--- src/rtl/m_uxa_ps2_rxq_pkg.sv ---
// ============================================================================
// Module      : uxa_ps2_pkg
// Description : Shared constants for the UXA PS/2 receive queue.
// Revision    : 1.0 - initial release
// ============================================================================
`default_nettype none

package uxa_ps2_pkg;

    localparam int c_DEF_DATA_W     = 8;
    localparam int c_DEF_DEPTH_LOG2 = 4;

    // One-hot receive sequencer states
    localparam logic [3:0] S_IDLE  = 4'b0001;
    localparam logic [3:0] S_WRITE = 4'b0010;
    localparam logic [3:0] S_CLEAR = 4'b0100;
    localparam logic [3:0] S_HOLD  = 4'b1000;

endpackage

`default_nettype wire

--- src/rtl/m_uxa_ps2_rxq_if.sv ---
// ============================================================================
// Module      : m_uxa_ps2_rxq_if
// Description : Bus-side pop/status interface of the PS/2 receive queue.
// Revision    : 1.0 - initial release
// ============================================================================
`default_nettype none

interface m_uxa_ps2_rxq_if
    import uxa_ps2_pkg::*;
#(
    parameter int DATA_W     = c_DEF_DATA_W,
    parameter int DEPTH_LOG2 = c_DEF_DEPTH_LOG2
);
    logic                  rd_i;
    logic                  ovr_clr_i;
    logic [DATA_W-1:0]     data_o;
    logic                  empty_o;
    logic                  full_o;
    logic [DEPTH_LOG2:0]   count_o;
    logic                  overrun_o;

    modport master (
        output rd_i, ovr_clr_i,
        input  data_o, empty_o, full_o, count_o, overrun_o
    );

    modport slave (
        input  rd_i, ovr_clr_i,
        output data_o, empty_o, full_o, count_o, overrun_o
    );
endinterface

`default_nettype wire

--- src/rtl/m_uxa_ps2_rxq_sync.sv ---
// ============================================================================
// Module      : m_uxa_ps2_sync
// Description : Multi-flop level synchroniser with rising-edge detect.
// Revision    : 1.0 - initial release
// ============================================================================
`default_nettype none

module m_uxa_ps2_sync #(
    parameter int SYNC_STAGES = 2
) (
    input  wire logic clk,
    input  wire logic rst,
    input  wire logic i_async,
    output logic      o_sync,
    output logic      o_rise
);
    logic [SYNC_STAGES-1:0] r_sync;
    logic                   r_edge;

    always_ff @(posedge clk or posedge rst) begin
        if (rst) begin
            r_sync <= '0;
            r_edge <= 1'b0;
        end else begin
            r_sync <= {r_sync[SYNC_STAGES-2:0], i_async};
            r_edge <= r_sync[SYNC_STAGES-1];
        end
    end

    assign o_sync = r_sync[SYNC_STAGES-1];
    assign o_rise = r_sync[SYNC_STAGES-1] & ~r_edge;
endmodule

`default_nettype wire

--- src/rtl/m_uxa_ps2_rxq.sv ---
// ============================================================================
// Module      : m_uxa_ps2_rxq
// Description : PS/2 receive queue: frame capture FSM plus FWFT FIFO.
//               Optional build macro: UXA_PS2_RXQ_OVERWRITE_EN.
// Revision    : 1.0 - initial release
// ============================================================================
`default_nettype none

module m_uxa_ps2_rxq
    import uxa_ps2_pkg::*;
#(
    parameter int DATA_W      = c_DEF_DATA_W,
    parameter int DEPTH_LOG2  = c_DEF_DEPTH_LOG2,
    parameter int SYNC_STAGES = 2
) (
    input  wire logic              sys_clk_i,
    input  wire logic              sys_reset_i,
    input  wire logic              frame_i,
    input  wire logic [DATA_W-1:0] data_i,
    output logic                   deser_reset_o,
    m_uxa_ps2_rxq_if.slave         bus
);
    localparam int                  c_DEPTH    = 1 << DEPTH_LOG2;
    localparam logic [DEPTH_LOG2:0] c_FULL_CNT = (DEPTH_LOG2+1)'(c_DEPTH);
    localparam logic [DEPTH_LOG2:0] c_CNT_ONE  = (DEPTH_LOG2+1)'(1);

    logic [3:0]            r_state;
    logic [3:0]            w_state_nxt;
    logic [DATA_W-1:0]     r_mem [c_DEPTH];
    logic [DEPTH_LOG2-1:0] r_wp;
    logic [DEPTH_LOG2-1:0] r_rp;
    logic [DEPTH_LOG2:0]   r_count;
    logic                  r_ovr;

    logic w_sync;
    logic w_rise;
    logic w_full;
    logic w_empty;
    logic w_slot;
    logic w_pop;
    logic w_push;
    logic w_drop;
    logic w_ovwr;

    m_uxa_ps2_sync #(
        .SYNC_STAGES (SYNC_STAGES)
    ) u_frame_sync (
        .clk     (sys_clk_i),
        .rst     (sys_reset_i),
        .i_async (frame_i),
        .o_sync  (w_sync),
        .o_rise  (w_rise)
    );

    always_comb begin
        w_state_nxt = r_state;
        case (r_state)
            S_IDLE:  if (w_rise) w_state_nxt = S_WRITE;
            S_WRITE: w_state_nxt = S_CLEAR;
            S_CLEAR: w_state_nxt = S_HOLD;
            // A lingering frame level must drop before another capture
            S_HOLD:  if (!w_sync) w_state_nxt = S_IDLE;
            default: w_state_nxt = S_IDLE;
        endcase
    end

    always_ff @(posedge sys_clk_i or posedge sys_reset_i) begin
        if (sys_reset_i) r_state <= S_IDLE;
        else             r_state <= w_state_nxt;
    end

    assign w_full  = (r_count == c_FULL_CNT);
    assign w_empty = (r_count == '0);
    assign w_slot  = (r_state == S_WRITE);
    assign w_pop   = bus.rd_i & ~w_empty;
    // A concurrent pop frees a slot, so a write while full still lands
    assign w_push  = w_slot & (~w_full | w_pop);
    assign w_drop  = w_slot & w_full & ~w_pop;

`ifdef UXA_PS2_RXQ_OVERWRITE_EN
    assign w_ovwr = w_drop;
`else
    assign w_ovwr = 1'b0;
`endif

    always_ff @(posedge sys_clk_i) begin
        if (w_push | w_ovwr) r_mem[r_wp] <= data_i;
    end

    always_ff @(posedge sys_clk_i or posedge sys_reset_i) begin
        if (sys_reset_i) begin
            r_wp    <= '0;
            r_rp    <= '0;
            r_count <= '0;
            r_ovr   <= 1'b0;
        end else begin
            if (w_push | w_ovwr) r_wp <= r_wp + 1'b1;
            if (w_pop  | w_ovwr) r_rp <= r_rp + 1'b1;
            case ({w_push, w_pop})
                2'b10:   r_count <= r_count + c_CNT_ONE;
                2'b01:   r_count <= r_count - c_CNT_ONE;
                default: r_count <= r_count;
            endcase
            if (w_drop)             r_ovr <= 1'b1;
            else if (bus.ovr_clr_i) r_ovr <= 1'b0;
        end
    end

    assign deser_reset_o = (r_state == S_CLEAR);
    assign bus.data_o    = r_mem[r_rp];
    assign bus.empty_o   = w_empty;
    assign bus.full_o    = w_full;
    assign bus.count_o   = r_count;
    assign bus.overrun_o = r_ovr;
endmodule

`default_nettype wire

--- src/flat_wrapper.sv ---
// flat-port wrapper written by rule: the top's interface ports become plain ports
module m_uxa_ps2_rxq_flat import uxa_ps2_pkg::*;
#(
    parameter int DATA_W      = c_DEF_DATA_W,
    parameter int DEPTH_LOG2  = c_DEF_DEPTH_LOG2,
    parameter int SYNC_STAGES = 2
)
  (sys_clk_i, sys_reset_i, frame_i, data_i, deser_reset_o, bus_rd_i, bus_ovr_clr_i, bus_data_o, bus_empty_o, bus_full_o, bus_count_o, bus_overrun_o);
  m_uxa_ps2_rxq_if #(.DATA_W(DATA_W), .DEPTH_LOG2(DEPTH_LOG2)) bus_i ();
  input  wire logic sys_clk_i;
  input  wire logic sys_reset_i;
  input  wire logic frame_i;
  input  wire logic [DATA_W-1:0] data_i;
  output logic deser_reset_o;
  input wire logic [$bits(bus_i.rd_i)-1:0] bus_rd_i;
  input wire logic [$bits(bus_i.ovr_clr_i)-1:0] bus_ovr_clr_i;
  output wire logic [$bits(bus_i.data_o)-1:0] bus_data_o;
  output wire logic [$bits(bus_i.empty_o)-1:0] bus_empty_o;
  output wire logic [$bits(bus_i.full_o)-1:0] bus_full_o;
  output wire logic [$bits(bus_i.count_o)-1:0] bus_count_o;
  output wire logic [$bits(bus_i.overrun_o)-1:0] bus_overrun_o;
  assign bus_i.rd_i = bus_rd_i;
  assign bus_i.ovr_clr_i = bus_ovr_clr_i;
  assign bus_data_o = bus_i.data_o;
  assign bus_empty_o = bus_i.empty_o;
  assign bus_full_o = bus_i.full_o;
  assign bus_count_o = bus_i.count_o;
  assign bus_overrun_o = bus_i.overrun_o;
  m_uxa_ps2_rxq #(.DATA_W(DATA_W), .DEPTH_LOG2(DEPTH_LOG2), .SYNC_STAGES(SYNC_STAGES)) u_core (.sys_clk_i(sys_clk_i), .sys_reset_i(sys_reset_i), .frame_i(frame_i), .data_i(data_i), .deser_reset_o(deser_reset_o), .bus(bus_i));
endmodule
--- config.mk ---
export PLATFORM = ihp-sg13g2
export DESIGN_NAME = m_uxa_ps2_rxq_flat
export DESIGN_NICKNAME = d
export VERILOG_FILES = /design/src/rtl/m_uxa_ps2_rxq_pkg.sv /design/src/rtl/m_uxa_ps2_rxq_if.sv /design/src/rtl/m_uxa_ps2_rxq_sync.sv /design/src/rtl/m_uxa_ps2_rxq.sv /design/src/flat_wrapper.sv
export SDC_FILE = /design/constraint.sdc
export NUM_CORES = 1
export LEC_CHECK = 0
export ABC_AREA = 1
export BUFFER_PORTS_ARGS = -buffer_cell sg13g2_buf_2
export CORE_MARGIN = 20
export CORE_UTILIZATION = 60
export CTS_CLUSTER_DIAMETER = 50
export DETAILED_ROUTE_END_ITERATION = 10
export PLACE_DENSITY_LB_ADDON = 0.25
export SETUP_SLACK_MARGIN = 0.05
export SLEW_MARGIN = 20
export SYNTH_ARGS = -nofsm -noshare
export SYNTH_HDL_FRONTEND = slang
export SYNTH_HIERARCHICAL = 1
export SYNTH_SLANG_ARGS = --single-unit
--- constraint.sdc ---
create_clock -name sys_clk_i -period 1.5 [get_ports sys_clk_i]
set_input_delay 0.225 -clock sys_clk_i [delete_from_list [all_inputs] [get_ports sys_clk_i]]
set_output_delay 0.225 -clock sys_clk_i [all_outputs]
set_load 0.05 [all_outputs]
==> summary.md, run 1 <==
| Metric | Value |
|---|---|
| Sequential share of the synthesized area | 57.4% |
| Final period utilization | 112% |
| Initial antenna violation count | 0 |
| DPL Wire Length | 18600 um |
| Pwr/cell area | 1030 nW/um2 |
| Worst ir drop on vdd | 8920 uV |
| Largest net degree at the start of global routing | 17 |
| Clock buffer depth | 3 |
| Final WL | 27900 um |
| Max-Cap Viols | 0 |
| Root Driver | buf_8 |
| Fin. max-slew vios | 0 |
| DRT Pass-1 Iters | 5 |
| Worst setup EP type | output port |
| Initial core utilization | 62.7% |
| Die width | 186 um |
| Worst rel slew slack | 85.9% |
| Num CTS Buffers | 49 |
| Placement row count | 37 |
| Total GRT Usage | 10.8% |
| Vias in the first global route | 6307 |
| Antenna viol nets, final | 0 |
| CTS H-tree depth | 5 |
| GPL Wtd Cong | 0.472 |
| Non-filler cells, final | 1051 |
| PortBufs | 29 |
| Synthesized area | 12700 um2 |
| DP Worst Slack | 49.1 ps |
| Worst Slack Setup Final | -183 ps |
| FF+latch count, synth | 149 |
| WL/cell | 26.5 um |
| RSZ-0062 raised after global routing | true |
| Antenna diodes | 0 |
| Via density | 6.21 |
| Top cells by count, synth | nand2_1 (159), o21ai_1 (151), dfrbpq_1 (149) |
| Cell variety after synth | 30 |
| Min-Delay Path Class | in -> reg |
| Clock-pin slew on the worst setup and hold paths | 30 ps |
| Worst path arrival time | 1460 ps |
| GRT Residual Overflow | 0 |
| Clock Sinks | 149 |
| Library cell with the highest instance count after synthesis | nand2_1 |
| Top cell type's share of synthesized area | 57.4% |
| CP startpoint kind | register |
| Ys Warns | 5 |
| Iter 0 DRT Violations | 484 |
| Mapped Cells | 773 |
| Ratio of cells with drive above 1 in the final layout | 18.2% |
| Clock insertion delay at the later pin of the skew report | 370 ps |
| Status | complete, but fails checks |
| WS Path Type | reg -> out |
| Max-fanout violation count | 1 |
| Worst hold slack | 51.1 ps |
| Core Footprint | 20300 um2 |
| Nets | 1055 |
| Synth area leader | dfrbpq_1 |
| CTS tree | built |
| Die area | 34400 um2 |
| Synth Flop Type | dfrbpq_1 |
| # placed instances | 972 |
| Leak | 385 nW |
| Io pins | 30 |
| Slew @ Worst Pin | 355 ps |
| Top post-synthesis cells by area | dfrbpq_1 (57%), o21ai_1 (11%), nand2_1 (9.1%) |
| Global-route wire length before repair | 42800 um |
| Failing checks | max-fanout violations, negative setup slack |
| DRC Markers | 0 |
| Layout area overhead | 29.0% |
| WP data required | 1270 ps |
| Via count | 6525 |
| Avg Synthesized Cell Area | 16.4 um2 |
| Worst Skew | 6.83 ps |
| Final hold viol count | 0 |
| Min cycle time layout | 1680 ps |
| # setup viols final | 8 |
| Tapcells inserted | 0 |
| CP max FO | 8 |
| Fmax | 594 MHz |
| Die H | 186 um |
[final cells by class]
cell class,count,area [um2]
clock buffer,49,1500
clock inverter,11,59.9
fill,716,3870
inverter,40,236
multi-input combinational,538,4860
sequential,149,7310
tie,128,929
timing repair buffer,136,1510
[placed cells by master (no fill, tap or decap), drive strengths merged, types with 2 or more instances in the layout]
cell    instances
tiehi         128
inv            51
nand3          50
nor2b           2
a21oi          28
nor2           36
a22oi          10
nor3            8
xnor2          10
nand2         182
dfrbpq        149
nand2b         44
o21ai         151
a221oi         11
buf           184
[power breakdown]
group	total (mW)	internal, mW	switching, mW
registers	7.58	7.05	0.538
logic	4.74	1.95	2.80
clock network	4.59	3.18	1.41
total	16.9	12.2	4.74
[kinds of logic after synthesis]
| group | share of synthesized area [%] |
|---|---|
| AND/OR/NAND/NOR | 21.4 |
| AO/OA/AOI/OAI | 15.0 |
| flip-flops | 57.4 |
| buffers and inverters | 4.91 |
| XOR/XNOR | 1.14 |
| multiplexers | 0.143 |
| other | 0.0571 |
[worst paths after layout]
kind | start | to | slack, ps | depth (start not counted)
max | u_core/r_rp[0] | bus_data_o[2] | -180 | 7
min | bus_ovr_clr_i | u_core/bus.overrun_o | 50 | 3
max reg2reg | u_core/r_state[1] | u_core/r_mem[0][2] | 110 | 9
min reg2reg | u_core/u_frame_sync/r_sync[0] | u_core/u_frame_sync/r_sync[1] | 200 | 0
max in group asynchronous | sys_reset_i | u_core/bus.count_o[3] | 1010 | 3
min in group asynchronous | sys_reset_i | u_core/u_frame_sync/r_edge | 130 | 2
[per-layer routing]
metal,vias to the layer above,wire (um),track usage [%]
Metal1,3123,-,-
Metal2,3047,14900,29.2
Metal3,351,11000,15.3
Metal4,4,1950,0.579
Metal5,-,24,0
[sequential cells by signal (all words and copies together), names as in the netlist]
name	count
u_core/r_state	4
u_core/bus.count_o	5
u_core/u_frame_sync/r_edge	1
u_core/bus.overrun_o	1
u_core/r_wp	4
u_core/r_mem	128
u_core/r_rp	4
u_core/u_frame_sync/r_sync	2
[stage by stage]
stage                     instance area, um2  utilization, %  setup TNS, ps  total power, mW
final                                  16400            80.9          -1180             16.9
after CTS                              16200            79.7          -1180             16.6
after detailed placement               14300            70.4              0             11.4
after global placement                 14300            70.4              0             11.2
after floorplan                        13600               -              0             10.0
after global routing                   16400            80.9          -1780             17.5
[critical path, cell delays in order (launching register included)]
cell	delay, ps
dfrbpq_2	240
buf_1	120
buf_8	100
o21ai_1	80
o21ai_1	160
a21oi_1	100
a22oi_1	150
buf_8	130
[repair_timing]
action | in CTS | in global routing
pin swaps | 10 | 11
gates resized for setup | 48 | 38
setup buffers | 8 | 10
hold buffers | 1 | 0
endpoints found under the hold margin | 1 | 0
endpoints found under the setup margin | 14 | 60
(Power assumes the default switching activity.)
==> run 2: changes to the inputs <==
Settings changed: CORE_ASPECT_RATIO set to 1.5.
==> summary.md, run 2 (synthesis results as in run 1) <==
| Metric | Value |
|---|---|
| DR WL Metal4 | 2570 um |
| CP startpoint kind | register |
| Final period utilization | 112% |
| Clock Sinks | 149 |
| Pwr/cell area | 1020 nW/um2 |
| Vias in the first global route | 6105 |
| Worst hold slack | 56.1 ps |
| Largest net degree at the start of global routing | 17 |
| CTS tree | built |
| DPL Wire Length | 19600 um |
| # placed instances | 970 |
| Io pins | 30 |
| DP Worst Slack | 54.2 ps |
| Antenna viol nets, final | 0 |
| WS Path Type | reg -> out |
| DRC Markers | 0 |
| Final hold viol count | 0 |
| Worst path arrival time | 1460 ps |
| Root Driver | buf_8 |
| RSZ-0062 raised after global routing | true |
| Layout area overhead | 29.7% |
| Dpl cell area | 14200 um2 |
| Worst Slack Setup Final | -187 ps |
| Clock insertion delay at the later pin of the skew report | 370 ps |
| GRT Residual Overflow | 0 |
| Design area | 16500 um2 |
| Placement row count | 46 |
| Fmax | 593 MHz |
| Iter 0 DRT Violations | 490 |
| Core Footprint | 20600 um2 |
| Worst rel slew slack | 86.6% |
| Clock-pin slew on the worst setup and hold paths | 20 ps |
| WL/cell | 26.5 um |
| # setup viols final | 8 |
| Ratio of cells with drive above 1 in the final layout | 17.2% |
| Routed wl Metal3 | 10100 um |
| Die width | 159 um |
| Min-Delay Path Class | in -> reg |
| Initial antenna violation count | 0 |
| Die H | 218 um |
| Max-Cap Viols | 0 |
| Max reg flops | 128 |
| DRT Pass-1 Iters | 5 |
| Die area | 34700 um2 |
| FF+latch area | 7310 um2 |
| Total GRT Usage | 10.5% |
| GPL Wtd Cong | 0.506 |
| Initial core utilization | 61.7% |
| Final Power | 16.9 mW |
| PortBufs | 29 |
| Non-filler cells, final | 1056 |
| Most flops, register | u_core/r_mem |
| Worst setup EP type | output port |
| Num CTS Buffers | 49 |
| Final WL | 28000 um |
| Fillcell total | 793 |
| Failing checks | max-fanout violations, negative setup slack |
| Via count | 6620 |
| Min cycle time layout | 1690 ps |
| Fin. max-slew vios | 0 |
| CP max FO | 8 |
| Nets | 1060 |
| DRT Metal2 WL | 15300 um |
| Leak | 389 nW |
| Antenna diodes | 0 |
| WP data required | 1270 ps |
| Max-fanout violation count | 1 |
| Status | complete, but fails checks |
| Most common cell after layout, fill and taps aside | nand2_1 |
| Tapcells inserted | 0 |
| Via density | 6.27 |
| Slew @ Worst Pin | 335 ps |
| Worst Skew | 5.87 ps |
| CTS H-tree depth | 5 |
| Clock buffer depth | 3 |
| Global-route wire length before repair | 41600 um |
| Worst ir drop on vdd | 23600 uV |
| Most frequent cells in the layout | nand2_1 (155), o21ai_1 (151), dfrbpq_1 (142) |
| Multi-input combinational cell area | 4840 um2 |
[run 2: cell types whose count changed in the layout (fill, tap and decap cells not counted), sizes merged]
cell  previous run  this run
buf            184       189
[run 2: per-layer routing]
metal / global-route usage (%) / up-vias / share of wire [%]
Metal5: 0 / - / 0.10
Metal4: 0.749 / 8 / 9.2
Metal3: 13.3 / 359 / 36
Metal2: 30.3 / 3103 / 55
Metal1: - / 3150 / -
[run 2: timing repair]
item	4_1_cts	5_1_grt
hold buffers	1	0
gates resized for setup	58	31
endpoints found under the setup margin	16	69
gates cloned	0	0
setup buffers	6	19
pin swaps	6	16
endpoints found under the hold margin	1	0
[run 2: cell type report]
type,count,share of cell area [%]
repair buffers,141,9.71
clock buffers,49,9.12
clock inverters,11,0.363
flip-flops and latches,149,44.3
multi-input cells,538,29.3
tie cells,128,5.63
inverters,40,1.47
[run 2: where the power goes]
| part | switching (mW) | internal (mW) |
|---|---|---|
| registers | 0.563 | 7.05 |
| logic | 2.75 | 1.98 |
| clock network | 1.37 | 3.18 |
[run 2: path summary, 6_finish.rpt]
| path | from | endpoint | slack, ps | depth (start not counted) |
|---|---|---|---|---|
| worst min register to register | u_core/u_frame_sync/r_sync[0] | u_core/u_frame_sync/r_sync[1] | 200 | 0 |
| worst min-delay path | bus_ovr_clr_i | u_core/bus.overrun_o | 60 | 3 |
| worst max-delay path | u_core/r_rp[0] | bus_data_o[7] | -190 | 8 |
| worst max register to register | u_core/bus.count_o[0] | u_core/r_mem[8][6] | 90 | 9 |
| max in group asynchronous | sys_reset_i | u_core/r_rp[0] | 1070 | 3 |
| min in group asynchronous | sys_reset_i | u_core/u_frame_sync/r_sync[0] | 110 | 2 |
[run 2: stage by stage]
stage	TNS (ps)	utilization [%]
3_3_place_gp	0	69.0
2_1_floorplan	0	-
3_5_place_dp	0	69.0
6_report	-1040	80.0
4_1_cts	-985	78.4
5_1_grt	-1660	80.0
[run 2: critical path, cell delays in order, from the launching register on]
cell and delay, ps:
dfrbpq_2 230, buf_4 140, buf_1 110, nand2b_1 70, nand3_1 50, a21oi_1 70, o21ai_1 180, nand2_2 120
buf_8 120
